<file path="src/rtl/l2_multi_stream_control.sv">
// l2_multi_stream_control
// Per-stream bookkeeping for several L2 prefetch streams that share one URAM
// read port and one OpenCAPI request port. Each stream keeps a read pointer,
// a request pointer, a count of valid lines and a count of outstanding
// requests. Requests are issued round-robin; L1 reads are accepted once
// enough lines are present. A stream can be functionally restarted at any
// line once none of its requests are in flight.
module l2_multi_stream_control #(
    parameter int NSTREAMS  = 8,
    parameter int L2_NCL    = 256,
    parameter int L2_MIN_CL = 1,
    parameter int SID_W     = (NSTREAMS > 1) ? $clog2(NSTREAMS) : 1,
    parameter int NCL_W     = $clog2(L2_NCL),
    parameter int CNT_W     = $clog2(L2_NCL + 1)
) (
    input  logic                clk,
    input  logic                reset,
    input  logic                i_rst_v,
    output logic                i_rst_r,
    input  logic [SID_W-1:0]    i_rst_sid,
    input  logic [NCL_W-1:0]    i_rst_ptr,
    input  logic                i_rd_v,
    output logic                i_rd_r,
    input  logic [SID_W-1:0]    i_rd_sid,
    output logic                o_addr_v,
    input  logic                o_addr_r,
    output logic [SID_W-1:0]    o_addr_sid,
    output logic [NCL_W-1:0]    o_addr_ptr,
    output logic                o_req_v,
    input  logic                o_req_r,
    output logic [SID_W-1:0]    o_req_sid,
    output logic [NCL_W-1:0]    o_req_ptr,
    input  logic                i_rsp_v,
    output logic                i_rsp_r,
    input  logic [SID_W-1:0]    i_rsp_sid,
    output logic [NSTREAMS-1:0] o_active,
    output logic                o_err
);

    typedef enum logic {
        ST_IDLE = 1'b0,
        ST_RUN  = 1'b1
    } stream_state_e;

    localparam logic [CNT_W:0]   NCL_EXT = (CNT_W + 1)'(L2_NCL);
    localparam logic [CNT_W-1:0] MIN_CL  = CNT_W'(L2_MIN_CL);

    // Per-stream state
    stream_state_e    state_r      [NSTREAMS];
    stream_state_e    state_nxt_s  [NSTREAMS];
    logic [NCL_W-1:0] rd_ptr_r     [NSTREAMS];
    logic [NCL_W-1:0] rd_ptr_nxt_s [NSTREAMS];
    logic [NCL_W-1:0] req_ptr_r    [NSTREAMS];
    logic [NCL_W-1:0] req_ptr_nxt_s[NSTREAMS];
    logic [CNT_W-1:0] valid_r      [NSTREAMS];
    logic [CNT_W-1:0] valid_nxt_s  [NSTREAMS];
    logic [CNT_W-1:0] outst_r      [NSTREAMS];
    logic [CNT_W-1:0] outst_nxt_s  [NSTREAMS];

    // Arbiter state
    logic [SID_W-1:0] rr_r;
    logic             lock_r;
    logic [SID_W-1:0] lock_sid_r;

    // Registered URAM read request and sticky error
    logic             addr_v_r;
    logic [SID_W-1:0] addr_sid_r;
    logic [NCL_W-1:0] addr_ptr_r;
    logic             err_r;

    // Combinational control
    logic [NSTREAMS-1:0] cand_s;
    logic                arb_found_s;
    logic [SID_W-1:0]    arb_sid_s;
    logic [SID_W-1:0]    arb_idx_s;
    logic                req_v_s;
    logic [SID_W-1:0]    req_sid_s;
    logic                req_hs_s;
    logic [SID_W-1:0]    rr_inc_s;
    logic                rst_rdy_s;
    logic                rst_acc_s;
    logic                rd_rdy_s;
    logic                rd_acc_s;
    logic                rsp_err_s;
    logic [NSTREAMS-1:0] rst_hit_s;
    logic [NSTREAMS-1:0] rd_hit_s;
    logic [NSTREAMS-1:0] rsp_hit_s;
    logic [NSTREAMS-1:0] req_hit_s;

    // A stream may request when running and holding fewer than L2_NCL lines
    always_comb begin
        cand_s = '0;
        for (int s = 0; s < NSTREAMS; s++) begin
            if ((state_r[s] == ST_RUN) &&
                (({1'b0, valid_r[s]} + {1'b0, outst_r[s]}) < NCL_EXT)) begin
                cand_s[s] = 1'b1;
            end else begin
                cand_s[s] = 1'b0;
            end
        end
    end

    // Round-robin search starting at rr; a stalled grant stays locked
    always_comb begin
        arb_found_s = 1'b0;
        arb_sid_s   = '0;
        arb_idx_s   = '0;
        for (int k = 0; k < NSTREAMS; k++) begin
            arb_idx_s = SID_W'((32'(rr_r) + 32'(k)) % 32'(NSTREAMS));
            if (!arb_found_s && cand_s[arb_idx_s]) begin
                arb_found_s = 1'b1;
                arb_sid_s   = arb_idx_s;
            end else begin
                arb_found_s = arb_found_s;
            end
        end
        if (lock_r) begin
            req_v_s   = 1'b1;
            req_sid_s = lock_sid_r;
        end else begin
            req_v_s   = arb_found_s;
            req_sid_s = arb_sid_s;
        end
        req_hs_s = req_v_s && o_req_r;
        if (req_sid_s == SID_W'(NSTREAMS - 1)) begin
            rr_inc_s = '0;
        end else begin
            rr_inc_s = req_sid_s + SID_W'(1);
        end
    end

    // Handshake qualification for functional reset, L1 read and response
    always_comb begin
        rst_rdy_s = (outst_r[i_rst_sid] == '0) &&
                    !(req_v_s && (req_sid_s == i_rst_sid));
        rst_acc_s = i_rst_v && rst_rdy_s;
        rd_rdy_s  = (valid_r[i_rd_sid] >= MIN_CL) &&
                    (!addr_v_r || o_addr_r) &&
                    !(i_rst_v && (i_rst_sid == i_rd_sid));
        rd_acc_s  = i_rd_v && rd_rdy_s;
        rsp_err_s = i_rsp_v && (outst_r[i_rsp_sid] == '0);
        for (int s = 0; s < NSTREAMS; s++) begin
            rst_hit_s[s] = rst_acc_s && (i_rst_sid == SID_W'(s));
            rd_hit_s[s]  = rd_acc_s && (i_rd_sid == SID_W'(s));
            rsp_hit_s[s] = i_rsp_v && (i_rsp_sid == SID_W'(s)) && (outst_r[s] != '0);
            req_hit_s[s] = req_hs_s && (req_sid_s == SID_W'(s));
        end
    end

    // Per-stream FSM and counter next-state; a functional reset overrides all
    always_comb begin
        for (int s = 0; s < NSTREAMS; s++) begin
            state_nxt_s[s]   = state_r[s];
            rd_ptr_nxt_s[s]  = rd_ptr_r[s];
            req_ptr_nxt_s[s] = req_ptr_r[s];
            valid_nxt_s[s]   = valid_r[s];
            outst_nxt_s[s]   = outst_r[s];

            case (state_r[s])
                ST_IDLE: begin
                    if (rst_hit_s[s]) begin
                        state_nxt_s[s] = ST_RUN;
                    end else begin
                        state_nxt_s[s] = ST_IDLE;
                    end
                end
                ST_RUN: begin
                    state_nxt_s[s] = ST_RUN;
                end
                default: begin
                    state_nxt_s[s] = ST_IDLE;
                end
            endcase

            if (rst_hit_s[s]) begin
                rd_ptr_nxt_s[s]  = i_rst_ptr;
                req_ptr_nxt_s[s] = i_rst_ptr;
                valid_nxt_s[s]   = '0;
            end else begin
                if (rd_hit_s[s]) begin
                    rd_ptr_nxt_s[s] = rd_ptr_r[s] + NCL_W'(1);
                end else begin
                    rd_ptr_nxt_s[s] = rd_ptr_r[s];
                end
                if (req_hit_s[s]) begin
                    req_ptr_nxt_s[s] = req_ptr_r[s] + NCL_W'(1);
                end else begin
                    req_ptr_nxt_s[s] = req_ptr_r[s];
                end
                // Simultaneous arrival and consumption leave the count as is
                case ({rsp_hit_s[s], rd_hit_s[s]})
                    2'b10:   valid_nxt_s[s] = valid_r[s] + CNT_W'(1);
                    2'b01:   valid_nxt_s[s] = valid_r[s] - CNT_W'(1);
                    default: valid_nxt_s[s] = valid_r[s];
                endcase
                case ({req_hit_s[s], rsp_hit_s[s]})
                    2'b10:   outst_nxt_s[s] = outst_r[s] + CNT_W'(1);
                    2'b01:   outst_nxt_s[s] = outst_r[s] - CNT_W'(1);
                    default: outst_nxt_s[s] = outst_r[s];
                endcase
            end
        end
    end

    // Per-stream state registers
    always_ff @(posedge clk) begin
        if (reset) begin
            for (int s = 0; s < NSTREAMS; s++) begin
                state_r[s]   <= ST_IDLE;
                rd_ptr_r[s]  <= '0;
                req_ptr_r[s] <= '0;
                valid_r[s]   <= '0;
                outst_r[s]   <= '0;
            end
        end else begin
            for (int s = 0; s < NSTREAMS; s++) begin
                state_r[s]   <= state_nxt_s[s];
                rd_ptr_r[s]  <= rd_ptr_nxt_s[s];
                req_ptr_r[s] <= req_ptr_nxt_s[s];
                valid_r[s]   <= valid_nxt_s[s];
                outst_r[s]   <= outst_nxt_s[s];
            end
        end
    end

    // Round-robin pointer advances past the stream that just handshook
    always_ff @(posedge clk) begin
        if (reset) begin
            rr_r <= '0;
        end else if (req_hs_s) begin
            rr_r <= rr_inc_s;
        end else begin
            rr_r <= rr_r;
        end
    end

    // Hold the grant while the request port is stalled
    always_ff @(posedge clk) begin
        if (reset) begin
            lock_r     <= 1'b0;
            lock_sid_r <= '0;
        end else if (req_v_s && !o_req_r) begin
            lock_r     <= 1'b1;
            lock_sid_r <= req_sid_s;
        end else begin
            lock_r     <= 1'b0;
            lock_sid_r <= lock_sid_r;
        end
    end

    // URAM read output: load on accepted read, hold while stalled
    always_ff @(posedge clk) begin
        if (reset) begin
            addr_v_r   <= 1'b0;
            addr_sid_r <= '0;
            addr_ptr_r <= '0;
        end else if (rd_acc_s) begin
            addr_v_r   <= 1'b1;
            addr_sid_r <= i_rd_sid;
            addr_ptr_r <= rd_ptr_r[i_rd_sid];
        end else if (o_addr_r) begin
            addr_v_r   <= 1'b0;
            addr_sid_r <= addr_sid_r;
            addr_ptr_r <= addr_ptr_r;
        end else begin
            addr_v_r   <= addr_v_r;
            addr_sid_r <= addr_sid_r;
            addr_ptr_r <= addr_ptr_r;
        end
    end

    // Sticky flag for a response that matches no outstanding request
    always_ff @(posedge clk) begin
        if (reset) begin
            err_r <= 1'b0;
        end else if (rsp_err_s) begin
            err_r <= 1'b1;
        end else begin
            err_r <= err_r;
        end
    end

    // Running-stream indication decoded from the per-stream FSMs
    always_comb begin
        o_active = '0;
        for (int s = 0; s < NSTREAMS; s++) begin
            if (state_r[s] == ST_RUN) begin
                o_active[s] = 1'b1;
            end else begin
                o_active[s] = 1'b0;
            end
        end
    end

    assign i_rst_r    = rst_rdy_s;
    assign i_rd_r     = rd_rdy_s;
    assign i_rsp_r    = 1'b1;
    assign o_addr_v   = addr_v_r;
    assign o_addr_sid = addr_sid_r;
    assign o_addr_ptr = addr_ptr_r;
    assign o_req_v    = req_v_s;
    assign o_req_sid  = req_sid_s;
    assign o_req_ptr  = req_ptr_r[req_sid_s];
    assign o_err      = err_r;

endmodule

</file>
<file path="config.mk">
export PLATFORM = asap7
export DESIGN_NAME = l2_multi_stream_control
export DESIGN_NICKNAME = d
export VERILOG_FILES = /design/src/rtl/l2_multi_stream_control.sv
export SDC_FILE = /design/constraint.sdc
export NUM_CORES = 1
export LEC_CHECK = 0
export BUFFER_PORTS_ARGS = -buffer_cell BUFx3_ASAP7_75t_R
export CORE_ASPECT_RATIO = 1.5
export CORE_MARGIN = 1.2
export CORE_UTILIZATION = 45
export CORNER = BC
export DETAILED_ROUTE_END_ITERATION = 8
export PLACE_DENSITY_LB_ADDON = 0.3
export SKIP_LAST_GASP = 1
export SLEW_MARGIN = 20
export SYNTH_ARGS = -nofsm -noshare
export SYNTH_HDL_FRONTEND = slang
export SYNTH_SLANG_ARGS = --single-unit
</file>
<file path="constraint.sdc">
# times in ps, capacitances in fF
create_clock -name clk -period 1915 [get_ports clk]
set_clock_uncertainty 15 [all_clocks]
set_input_delay 191.5 -clock clk [delete_from_list [all_inputs] [get_ports clk]]
set_output_delay 191.5 -clock clk [all_outputs]
set_load 3 [all_outputs]
</file>
==> flow_metrics.py, run 1 <==
metrics = {
    "global_route": {
        "grt_use_total_pct": 11.48,
        "grt_pass1_wl_um": 13250,
        "grt_pass1_vias": 23607,
        "grt_overflow": 0,
        "grt_max_degree": 82,
    },
    "setup_path": {
        "crit_path_end": "o_req_ptr[2]",
        "crit_chain": "OR2x2 -> AO221x1 -> OR5x1 -> AND5x1 -> OA31x2 -> OA31x2 -> AO221x2 -> OR4x1 -> OR5x1 -> OA211x2 -> AO21x2 -> INVx2 -> NAND2x1 -> OA22x2 -> OA211x2 -> AOI21x1 -> BUFx3",
        "worstSetupEndpointType": "primary output",
        "cp_slowest_cell": "INVx2",
        "worst-path-buf-inv": 2,
        "crit_fanout": 32,
        "critPathTopFamily": "compound AO/OA/AOI/OAI gates",
        "critPathMaxStageDelay_ps": 72,
        "cp.depth": 17,
        "r2r_cells": 17,
        "timing.rr.start": "outst_r[5][4]",
        "crit_start": "outst_r[5][4]",
        "worstSetupPathType": "flip-flop to primary output",
        "reg2reg_to": "valid_r[3][1]",
        "critical_path_required_ps": 1709,
        "cp.arrival_ps": 695,
        "startpoint_type": "flip-flop",
        "reg2reg_slack_ps": 1135,
    },
    "floorplanning": {
        "core_um2": 752.1,
        "io_pins": 60,
        "start_util_pct": 45.63,
        "die_height_um": 36.22,
        "fp.dieW_um": 24.95,
        "rows": 124,
        "die-area_um2": 903.7,
    },
    "sta": {
        "relSlewSlack_pct": 14.88,
        "fin_tns_setup_ps": 0,
        "grt_setup_unrepaired": "no",
        "tightestPinTransition_ps": 272.4,
        "hold_violations": 0,
        "slew_violations": 0,
        "min_period_over_period_pct": 47.07,
        "max_freq_ghz": 1.109,
        "setup_viol": 0,
        "fin_crit_ps": 901.5,
        "whs_ps": 29.83,
    },
    "power_and_ir_drop": {
        "p_per_area_nw_per_um2": 3657,
        "p_leak_nw": 241.5,
        "vdd_drop_max_mv": 1.383,
    },
    "routing": {
        "wl_m3_um": 4918,
        "via_count": 26609,
        "wl_um": 8954,
        "wire_per_inst_um": 2.999,
        "drt-initial-drc-count": 700,
        "drc": 0,
        "drt-m2-wl_um": 2933,
        "drtAntennaViolNets": 0,
        "via_per_inst": 8.911,
        "firstDrtPassIters": 4,
        "wl_m4_um": 781,
    },
    "placed_design": {
        "placed_area_um2": 339.0,
        "dpl.hpwl_um": 6596,
        "routabilityCongestion": 0.5957,
        "io_buffer_count": 58,
        "place_inst": 2954,
    },
    "logic_synthesis": {
        "syn_area_per_cell_um2": 0.1198,
        "seq_area_frac_synth_pct": 25.49,
        "synth_top_area_share_pct": 25.49,
        "synthTopCellsByArea": "DFFHQNx1 (25%), XNOR2x2 (6.4%), OA21x2 (4.8%), AND2x2 (4.7%), OA211x2 (4.2%)",
        "synth_nets": 2934,
        "synth.distinct_cells": 51,
        "synth_common_cells": "INVx1 (306), DFFHQNx1 (300), AND2x2 (184), BUFx2 (184), OR3x1 (163)",
        "yosys.area.top_type": "DFFHQNx1",
        "yosysWarningCount": 1,
        "ys_ff_latch": 300,
        "ys.flop_type": "DFFHQNx1",
        "async_flop_share_pct": 0,
        "syn_inst": 2864,
        "syn_area_um2": 343.2,
        "synth.most_common_cell": "INVx1",
    },
    "finish": {
        "final_cells": 2986,
        "area_growth_pct": 1.194,
        "nNetsFinal": 2796,
        "antenna_cells": 0,
        "stdcell_area_um2": 347.3,
        "drive_gt1_share_pct": 33.67,
    },
    "min_path": {
        "hp-class": "flip-flop to flip-flop",
    },
    "clocking": {
        "postCtsHoldBufs": 0,
        "numCtsBuffers": 18,
        "clk_path_buf_depth": 3,
        "clk_latency_ps": 73,
        "cts_tree": "built",
        "h-tree-depth": 1,
        "cts_resized": 0,
        "clkTransAtPathRegs_ps": 14,
        "root_buffer": "BUFx8",
        "post-cts-setup-buffers": 0,
        "clock_sinks": 300,
    },
    "status": {
        "status": "finished, final reports clean",
    },
    "job": {
        "drv_cap": 0,
    },
}
-- sequential cells by signal (all words and copies together) (netlist names) --
name        flops
valid_r        72
o_addr_sid      3
state_r         8
lock_r          1
lock_sid_r      3
rd_ptr_r       64
o_err           1
outst_r        72
req_ptr_r      64
rr_r            3
o_addr_ptr      8
o_addr_v        1
-- cells in the final DEF, fill, tap and decap left out, types with 19 or more instances in the layout --
cell and n:
INVx1 305, DFFHQNx1 300, AND2x2 184, OR3x1 163, OA21x2 160, NOR2x1 142
NAND2x1 138, XNOR2x2 137, AO21x1 125, OA211x2 124, AOI21x1 110, AO32x1 106
AND3x1 102, OR2x2 85, OR4x1 62, BUFx3 61, AND4x1 60, FAx1 46
OA22x2 41, AND5x1 36, OR5x1 30, XOR2x2 28, OAI21x1 23, OA31x2 19
-- worst min path at each step --
stage / slack (ps) / endpoint / cells past startpoint / start
final: 30 / o_addr_ptr[3] / 1 / o_addr_ptr[3]
after detailed placement: 28 / o_addr_ptr[3] / 1 / o_addr_ptr[3]
after global placement: 29 / o_addr_ptr[3] / 1 / o_addr_ptr[3]
after CTS: 29 / o_addr_ptr[3] / 1 / o_addr_ptr[3]
after global routing: 29 / o_addr_ptr[3] / 1 / o_addr_ptr[3]
after floorplan: 24 / o_addr_ptr[0] / 1 / o_addr_ptr[0]
-- metal layers --
metal | up-vias | global-route usage (%) | share of wire [%]
M3 | 1718 | 26.78 | 55
M1 | 9741 | - | -
M6 | 0 | 0 | 0
M2 | 14968 | 23.79 | 33
M4 | 182 | 1.569 | 8.7
M5 | 0 | 2.782 | 3.6
M7 | - | 0 | 0
-- worst reg2reg max path, stage delays in order (launching register included) --
cell and delay [ps]:
DFFHQNx1 64, OR2x2 34, AO221x1 22, OR5x1 36
AND5x1 31, OA31x2 22, OA31x2 22, AO221x2 32
OR4x1 34, OR5x1 31, OA211x2 30, AO21x2 51
INVx2 77, XNOR2x2 55, NAND2x2 37, AND5x1 86
NOR2x1 52, OA211x2 45
-- cell families after synthesis --
| logic type | after synthesis | synth area share [%] |
|---|---|---|
| other | 1 | 0.01275 |
| xor gates and xnor gates | 171 | 8.017 |
| and+or+nand+nor | 1016 | 27.28 |
| AOI/OAI and AO/OA | 787 | 27.05 |
| buffers and inverters | 527 | 8.811 |
| adders and majority gates | 62 | 3.348 |
| DFF | 300 | 25.49 |
-- cell type report --
class,count,area [µm²]
Clock inverter,5,0.7436
Timing Repair Buffer,61,5.336
Tie cell,1,0.04374
Multi-Input combinational cell,2036,225.4
Inverter,308,13.53
Clock buffer,27,7.494
Sequential cell,300,87.48
Fill cell,3755,404.8
Tap cell,248,7.232
-- metrics by stage --
stage / total power (W) / util, % / setup slack, ps
detailed placement: 0.001060 / 45.08 / 999.5
floorplan: 0.0009605 / - / 1150
global placement: 0.001054 / 45.08 / 1016
global route: 0.001299 / 46.18 / 1002
finish: 0.001270 / 46.18 / 1014
CTS: 0.001263 / 46.18 / 1018
-- where the power goes --
part           total (W)  switching, W  internal (W)
clock           0.000207     0.0000944      0.000113
combinational   0.000719      0.000406      0.000313
sequential      0.000344     0.0000543      0.000290
total            0.00127      0.000555      0.000715
No activity file was read; power rests on OpenSTA's default activity.
==> run 2, diff against run 1 <==
--- a/config.mk
+++ b/config.mk
@@ -5,6 +5,7 @@
 export SDC_FILE = /design/constraint.sdc
 export NUM_CORES = 1
 export LEC_CHECK = 0
+export ABC_AREA = 1
 export BUFFER_PORTS_ARGS = -buffer_cell BUFx3_ASAP7_75t_R
 export CORE_ASPECT_RATIO = 1.5
 export CORE_MARGIN = 1.2
==> constraint.sdc (replaced) <==
# times in ps, capacitances in fF
create_clock -name clk -period 920 [get_ports clk]
set_clock_uncertainty 15 [all_clocks]
set_input_delay 92 -clock clk [delete_from_list [all_inputs] [get_ports clk]]
set_output_delay 92 -clock clk [all_outputs]
set_load 3 [all_outputs]
==> run 2 against run 1 <==
  * Synthesized area rose by 15%
  * Setup slack got worse by 870 ps
  * First-iteration DRC count fell by 43%
  * Worst hold slack got worse by 9.3 ps
  * Non-clock buffer count rose by 3
  * Global-route usage fell by 0.80 points
  * Register-to-register slack got worse by 940 ps
  * Via count rose by 3.3%
  * Critical path type unchanged
  * Critical path depth rose by 4
  * Routed wire length rose by 3.7%
  * Sequential share of layout area fell by 3.5 points
  * Die area rose by 14%
==> flow_metrics.py, run 2 <==
metrics = {
    "status": {
        "status": "finished, final reports clean",
    },
    "global_route": {
        "grt_overflow": 0,
        "grt_pass1_wl_um": 13890,
        "grt_use_total_pct": 10.68,
        "grt_max_degree": 70,
        "grt_pass1_vias": 25309,
    },
    "floorplanning": {
        "die-area_um2": 1031,
        "core_um2": 873.3,
        "io_pins": 60,
        "rows": 134,
        "start_util_pct": 45.34,
        "fp.dieW_um": 26.62,
        "die_height_um": 38.73,
    },
    "routing": {
        "wire_per_inst_um": 2.585,
        "firstDrtPassIters": 4,
        "drtAntennaViolNets": 0,
        "top_layer_used": "M5",
        "drt-m2-wl_um": 3144,
        "drt-initial-drc-count": 402,
        "wl_m4_um": 544,
        "via_count": 27490,
        "wl_um": 9284,
        "drc": 0,
        "via_per_inst": 7.655,
        "wl_m3_um": 5343,
    },
    "logic_synthesis": {
        "async_flop_share_pct": 0,
        "synth_fa_ha_area_share_pct": 3.100,
        "syn_area_um2": 396.0,
        "seq_area_frac_synth_pct": 22.09,
        "yosysWarningCount": 1,
        "synth_common_cells": "INVx1 (478), NOR2x1 (333), AOI21x1 (324)",
        "synth_xor_area_share_pct": 11.72,
        "syn_inst": 3387,
        "synth_comb_area_leader": "compound AO/OA/AOI/OAI gates",
        "synth_nets": 3457,
        "syn_area_per_cell_um2": 0.1169,
        "synth.most_common_cell": "INVx1",
        "synth_top_area_share_pct": 22.09,
        "synthSimpleGateAreaFrac_pct": 25.89,
        "yosys.area.top_type": "DFFHQNx1",
        "ys.flop_type": "DFFHQNx1",
        "ys_ff_latch": 300,
        "synth.distinct_cells": 48,
        "synth_compound_area_share_pct": 28.13,
        "synthTopCellsByArea": "DFFHQNx1 (22%), XOR2x2 (9.8%), AOI21x1 (9.5%), NOR2x1 (7.4%), NAND2x1 (6.5%)",
    },
    "setup_path": {
        "startpoint_type": "flip-flop",
        "crit_path_end": "o_req_ptr[4]",
        "crit_top_cell": "INVx1",
        "crit_fanout": 16,
        "crit_start": "rr_r[0]",
        "cp.arrival_ps": 667,
        "timing.rr.start": "rr_r[0]",
        "critical_path_required_ps": 813,
        "crit_chain": "BUFx3 -> NOR2x1 -> INVx1 -> AND2x2 -> INVx1 -> NAND2x1 -> AOI21x1 -> NOR2x2 -> INVx1 -> NAND3x1 -> NOR3x1 -> NAND2x1 -> NAND2x1 -> NOR2x1 -> AOI21x1 -> NAND2x2 -> INVx1 -> AO22x1 -> OA21x2 -> AO21x1 -> BUFx3",
        "worstSetupEndpointType": "primary output",
        "r2r_cells": 24,
        "reg2reg_slack_ps": 199,
        "worstSetupPathType": "flip-flop to primary output",
        "critPathMaxStageDelay_ps": 74,
        "cp_slowest_cell": "DFFHQNx1",
        "reg2reg_to": "valid_r[7][1]",
    },
    "sta": {
        "hold_violations": 0,
        "tightestPinTransition_ps": 172.9,
        "slew_violations": 0,
        "setup_viol": 0,
        "relSlewSlack_pct": 45.97,
        "fin_crit_ps": 773.6,
        "grt_setup_unrepaired": "no",
        "fin_tns_setup_ps": 0,
        "max_freq_ghz": 1.293,
        "min_period_over_period_pct": 84.09,
    },
    "clocking": {
        "postCtsHoldBufs": 0,
        "clock_sinks": 300,
        "cts_tree": "built",
        "post-cts-setup-buffers": 0,
        "numCtsBuffers": 18,
        "clk_path_buf_depth": 3,
        "cts_resized": 0,
        "h-tree-depth": 1,
        "clkTransAtPathRegs_ps": 15,
        "clk_latency_ps": 72,
        "root_buffer": "BUFx8",
    },
    "placed_design": {
        "io_buffer_count": 58,
        "place_inst": 3560,
        "dpl.hpwl_um": 7381,
        "routabilityCongestion": 0.6331,
    },
    "power_and_ir_drop": {
        "p_leak_nw": 268.8,
        "vdd_drop_max_mv": 2.313,
        "p_per_area_nw_per_um2": 6627,
    },
    "finish": {
        "area_growth_pct": 1.826,
        "final_cells": 3591,
        "top_regs": "outst_r (72), valid_r (72)",
        "final_common_cell": "INVx1",
        "antenna_cells": 0,
        "drive_gt1_share_pct": 24.07,
        "most-common-layout-cells": "INVx1 (477), NOR2x1 (333), AOI21x1 (324)",
        "nNetsFinal": 3382,
    },
    "job": {
        "drv_cap": 0,
    },
    "min_path": {
        "hp-class": "input port to flip-flop",
    },
}
run 2: cell types whose count changed after synthesis, moves of 91 or more:
cell	change
AO32x1	-99
AOI21x1	+214
BUFx2	-91
INVx1	+172
NAND2x1	+157
NOR2x1	+191
OA211x2	-119
OAI21x1	+196
OR3x1	-156
XNOR2x2	-105
XOR2x2	+214
run 2: through the flow:
stage	util [%]	hold WS (ps)	worst slack, ps	area [µm²]	total power [W]
global placement	45.35	29.77	210.6	396.1	0.002292
CTS	46.17	14.51	150.0	403.2	0.002672
global route	46.17	15.15	125.2	403.2	0.002754
floorplan	-	27.90	322.7	396.0	0.002128
finish	46.17	20.56	146.4	403.2	0.002672
detailed placement	45.35	29.95	208.9	396.1	0.002295
run 2: logic make-up after synthesis:
kind of cell    count (synthesis)
simple gates                 1089
other cells                     1
flops                         300
buf+inv                       661
fa+ha+maj                      68
xor+xnor                      288
compound gates                980
run 2: worst min-delay path by stage:
stage	depth (start not counted)	slack, ps	end	startpoint
after detailed placement	2	30	lock_sid_r[1]	lock_sid_r[1]
after global placement	2	30	lock_sid_r[1]	lock_sid_r[1]
after CTS	3	15	rd_ptr_r[7][1]	i_rst_ptr[1]
after floorplan	2	28	lock_sid_r[1]	lock_sid_r[1]
final	3	21	rd_ptr_r[7][4]	i_rst_ptr[4]
after global routing	3	15	rd_ptr_r[7][4]	i_rst_ptr[4]
run 2: where the power goes:
part / leakage [nW] / internal [W] / switching (W)
combinational: 213 / 0.000567 / 0.000964
clock: 6.50 / 0.000188 / 0.000199
sequential: 49.3 / 0.000626 / 0.000129
run 2: layout make-up:
cell class                      count  area, µm²
Tie cell                            1    0.04374
Inverter                          502      22.45
Clock inverter                      6      1.108
Tap cell                          268      7.815
Timing Repair Buffer               64      5.686
Fill cell                        4653      470.1
Sequential cell                   300      87.48
Clock buffer                       25      6.051
Multi-Input combinational cell   2425      272.6
run 2: layer usage:
metal | track usage [%] | up-vias
M1 | - | 10716
M6 | 0 | 0
M2 | 21.31 | 15588
M3 | 26.18 | 1047
M7 | 0 | -
M5 | 2.207 | 0
M4 | 1.152 | 139
run 2: critical path, delay by kind of cell (launching register included):
kind	cells	cell delay, ps
DFF	1	74
AOI/OAI and AO/OA	5	134
buffers and inverters	6	161
and+or+nand+nor	10	212
==> run 3, diff against run 2 <==
==> constraint.sdc (replaced) <==
# times in ps, capacitances in fF
create_clock -name clk -period 790 [get_ports clk]
set_clock_uncertainty 15 [all_clocks]
set_input_delay 79 -clock clk [delete_from_list [all_inputs] [get_ports clk]]
set_output_delay 79 -clock clk [all_outputs]
set_load 3 [all_outputs]
==> run 3 against run 2 <==
  * Via count increased by 0.44%
  * Setup slack got worse by 95 ps
  * Register-to-register slack got worse by 110 ps
  * Final cell count increased by 0.14%
  * Die area unchanged
  * Utilization increased by 0.21 points
  * Critical path depth decreased by 1
  * Critical endpoint unchanged
==> flow_metrics.py, run 3 (same netlist as run 2, synthesis figures left out) <==
metrics = {
    "min_path": {
        "min_path_cells": 3,
        "hp-class": "input port to flip-flop",
        "min_from": "i_rst_ptr[1]",
        "hold_path_end": "rd_ptr_r[7][1]",
    },
    "setup_path": {
        "r2r_cells": 22,
        "cp.arrival_ps": 644,
        "crit_chain": "NOR2x1 -> INVx1 -> AND2x2 -> INVx1 -> NAND2x1 -> AOI21x1 -> NOR2x2 -> INVx1 -> NAND3x1 -> NOR3x1 -> NAND2x1 -> NAND2x1 -> NOR2x1 -> AOI21x1 -> NAND2x2 -> INVx1 -> AO22x1 -> OA21x2 -> AO21x1 -> BUFx3",
        "critical_path_required_ps": 696,
        "critPathTopFamily": "simple AND/OR/NAND/NOR gates",
        "worstSetupEndpointType": "primary output",
        "reg2reg_slack_ps": 90,
        "reg2reg_to": "valid_r[6][3]",
        "critPathMaxStageDelay_ps": 85,
        "crit_top_cell": "INVx1",
        "crit_fanout": 16,
        "startpoint_type": "flip-flop",
        "timing.rr.start": "rr_r[1]",
        "worstSetupPathType": "flip-flop to primary output",
        "worst-path-buf-inv": 5,
        "cp_slowest_cell": "DFFHQNx1",
    },
    "power_and_ir_drop": {
        "p_per_area_nw_per_um2": 7875,
        "vdd_drop_max_mv": 2.585,
        "power_frac_comb_pct": 56.3,
        "total_power_w": 0.003190,
        "power.internal_w": 0.001668,
        "power_frac_clock_pct": 16.2,
        "p_leak_nw": 270.8,
        "p_seq_share_pct": 27.5,
        "p_sw_w": 0.001521,
        "p_sw_share_pct": 47.68,
    },
    "finish": {
        "drive_gt1_share_pct": 24.19,
        "final_common_cell": "INVx1",
        "nNetsFinal": 3386,
        "most-common-layout-cells": "INVx1 (477), NOR2x1 (333), AOI21x1 (324)",
        "final_cells": 3596,
        "top_regs": "outst_r (72), valid_r (72)",
        "area_growth_pct": 2.279,
        "antenna_cells": 0,
        "utilization_pct": 46.38,
    },
    "routing": {
        "drt-initial-drc-count": 416,
        "via_per_inst": 7.678,
        "wl_um": 9336,
        "via_count": 27611,
        "wire_per_inst_um": 2.596,
        "drtAntennaViolNets": 0,
        "firstDrtPassIters": 4,
        "drc": 0,
    },
    "clocking": {
        "post-cts-setup-buffers": 0,
        "h-tree-depth": 1,
        "postCtsHoldBufs": 0,
        "cts_tree": "built",
        "cts_resized": 0,
        "root_buffer": "BUFx8",
        "numCtsBuffers": 18,
        "clk_path_buf_depth": 3,
        "clkTransAtPathRegs_ps": 15,
        "clock_sinks": 300,
        "clk_latency_ps": 73,
    },
    "sta": {
        "grt_setup_unrepaired": "no",
        "max_freq_ghz": 1.354,
        "fin_crit_ps": 738.4,
        "relSlewSlack_pct": 42.25,
        "whs_ps": 6.654,
        "fin_tns_setup_ps": 0,
        "setup_viol": 0,
        "tightestPinTransition_ps": 184.8,
        "hold_violations": 0,
        "min_period_over_period_pct": 93.47,
        "slew_violations": 0,
    },
    "global_route": {
        "m2_usage_pct": 21.66,
        "grt_max_degree": 54,
        "grt-busiest-layer": "M3",
        "grt_pass1_wl_um": 14090,
        "use_m4_pct": 1.346,
        "grt_overflow": 0,
        "m3_usage_pct": 26.66,
        "grt_use_total_pct": 10.82,
        "grt_pass1_vias": 25484,
    },
    "placed_design": {
        "io_buffer_count": 58,
        "dpl.hpwl_um": 7434,
        "routabilityCongestion": 0.5944,
        "place_inst": 3564,
    },
    "floorplanning": {
        "die-area_um2": 1031,
        "start_util_pct": 45.34,
        "core_um2": 873.3,
        "rows": 134,
        "io_pins": 60,
        "die_height_um": 38.73,
        "fp.dieW_um": 26.62,
    },
    "status": {
        "status": "finished, final reports clean",
    },
    "job": {
        "drv_cap": 0,
    },
}
run 3: per-stage QoR:
step                cell area (µm²)  worst slack, ps
floorplan                     396.0            205.7
global placement              396.4            90.23
detailed placement            396.4            91.79
CTS                           405.0            57.46
global route                  405.0            34.43
finish                        405.0            51.60
run 3: area by class of cell:
| class | instances | area (µm²) |
|---|---|---|
| repair buffers | 68 | 6.036 |
| fillers | 4653 | 468.3 |
| clock buffers | 27 | 7.611 |
| inverters | 502 | 22.45 |
| tie cells | 1 | 0.04374 |
| clock inverters | 5 | 0.9914 |
| flip-flops and latches | 300 | 87.48 |
| well taps | 268 | 7.815 |
| multi-input cells | 2425 | 272.6 |
run 3: how the worst max path moves through the flow:
stage,from,end,slack [ps],cells past startpoint
2_1_floorplan,i_rd_sid[0],valid_r[1][7],206,25
3_3_place_gp,i_rd_sid[0],valid_r[0][7],90,22
3_5_place_dp,i_rd_sid[0],valid_r[0][7],92,22
4_1_cts,rr_r[1],o_req_ptr[4],57,20
5_1_grt,rr_r[1],o_req_ptr[4],34,20
6_report,rr_r[1],o_req_ptr[4],52,20
run 3: worst min-delay path, cell delays in order:
cell     delay, ps
BUFx3           11
AOI22x1          7
AOI21x1          6
run 3: per-layer routing:
metal,up-vias,wire length (µm)
M7,-,0
M6,0,1
M5,4,209
M4,129,608
M3,1070,5371
M2,15690,3146
M1,10718,-
run 3: power groups by stage:
stage / Combinational [W] / Clock [W] / Sequential [W]
4_1_cts: 0.00179 / 0.000519 / 0.000879
3_3_place_gp: 0.00178 / 0 / 0.000898
2_1_floorplan: 0.00165 / 0 / 0.000826
6_report: 0.00180 / 0.000516 / 0.000878
3_5_place_dp: 0.00178 / 0 / 0.000899
5_1_grt: 0.00186 / 0.000536 / 0.000885
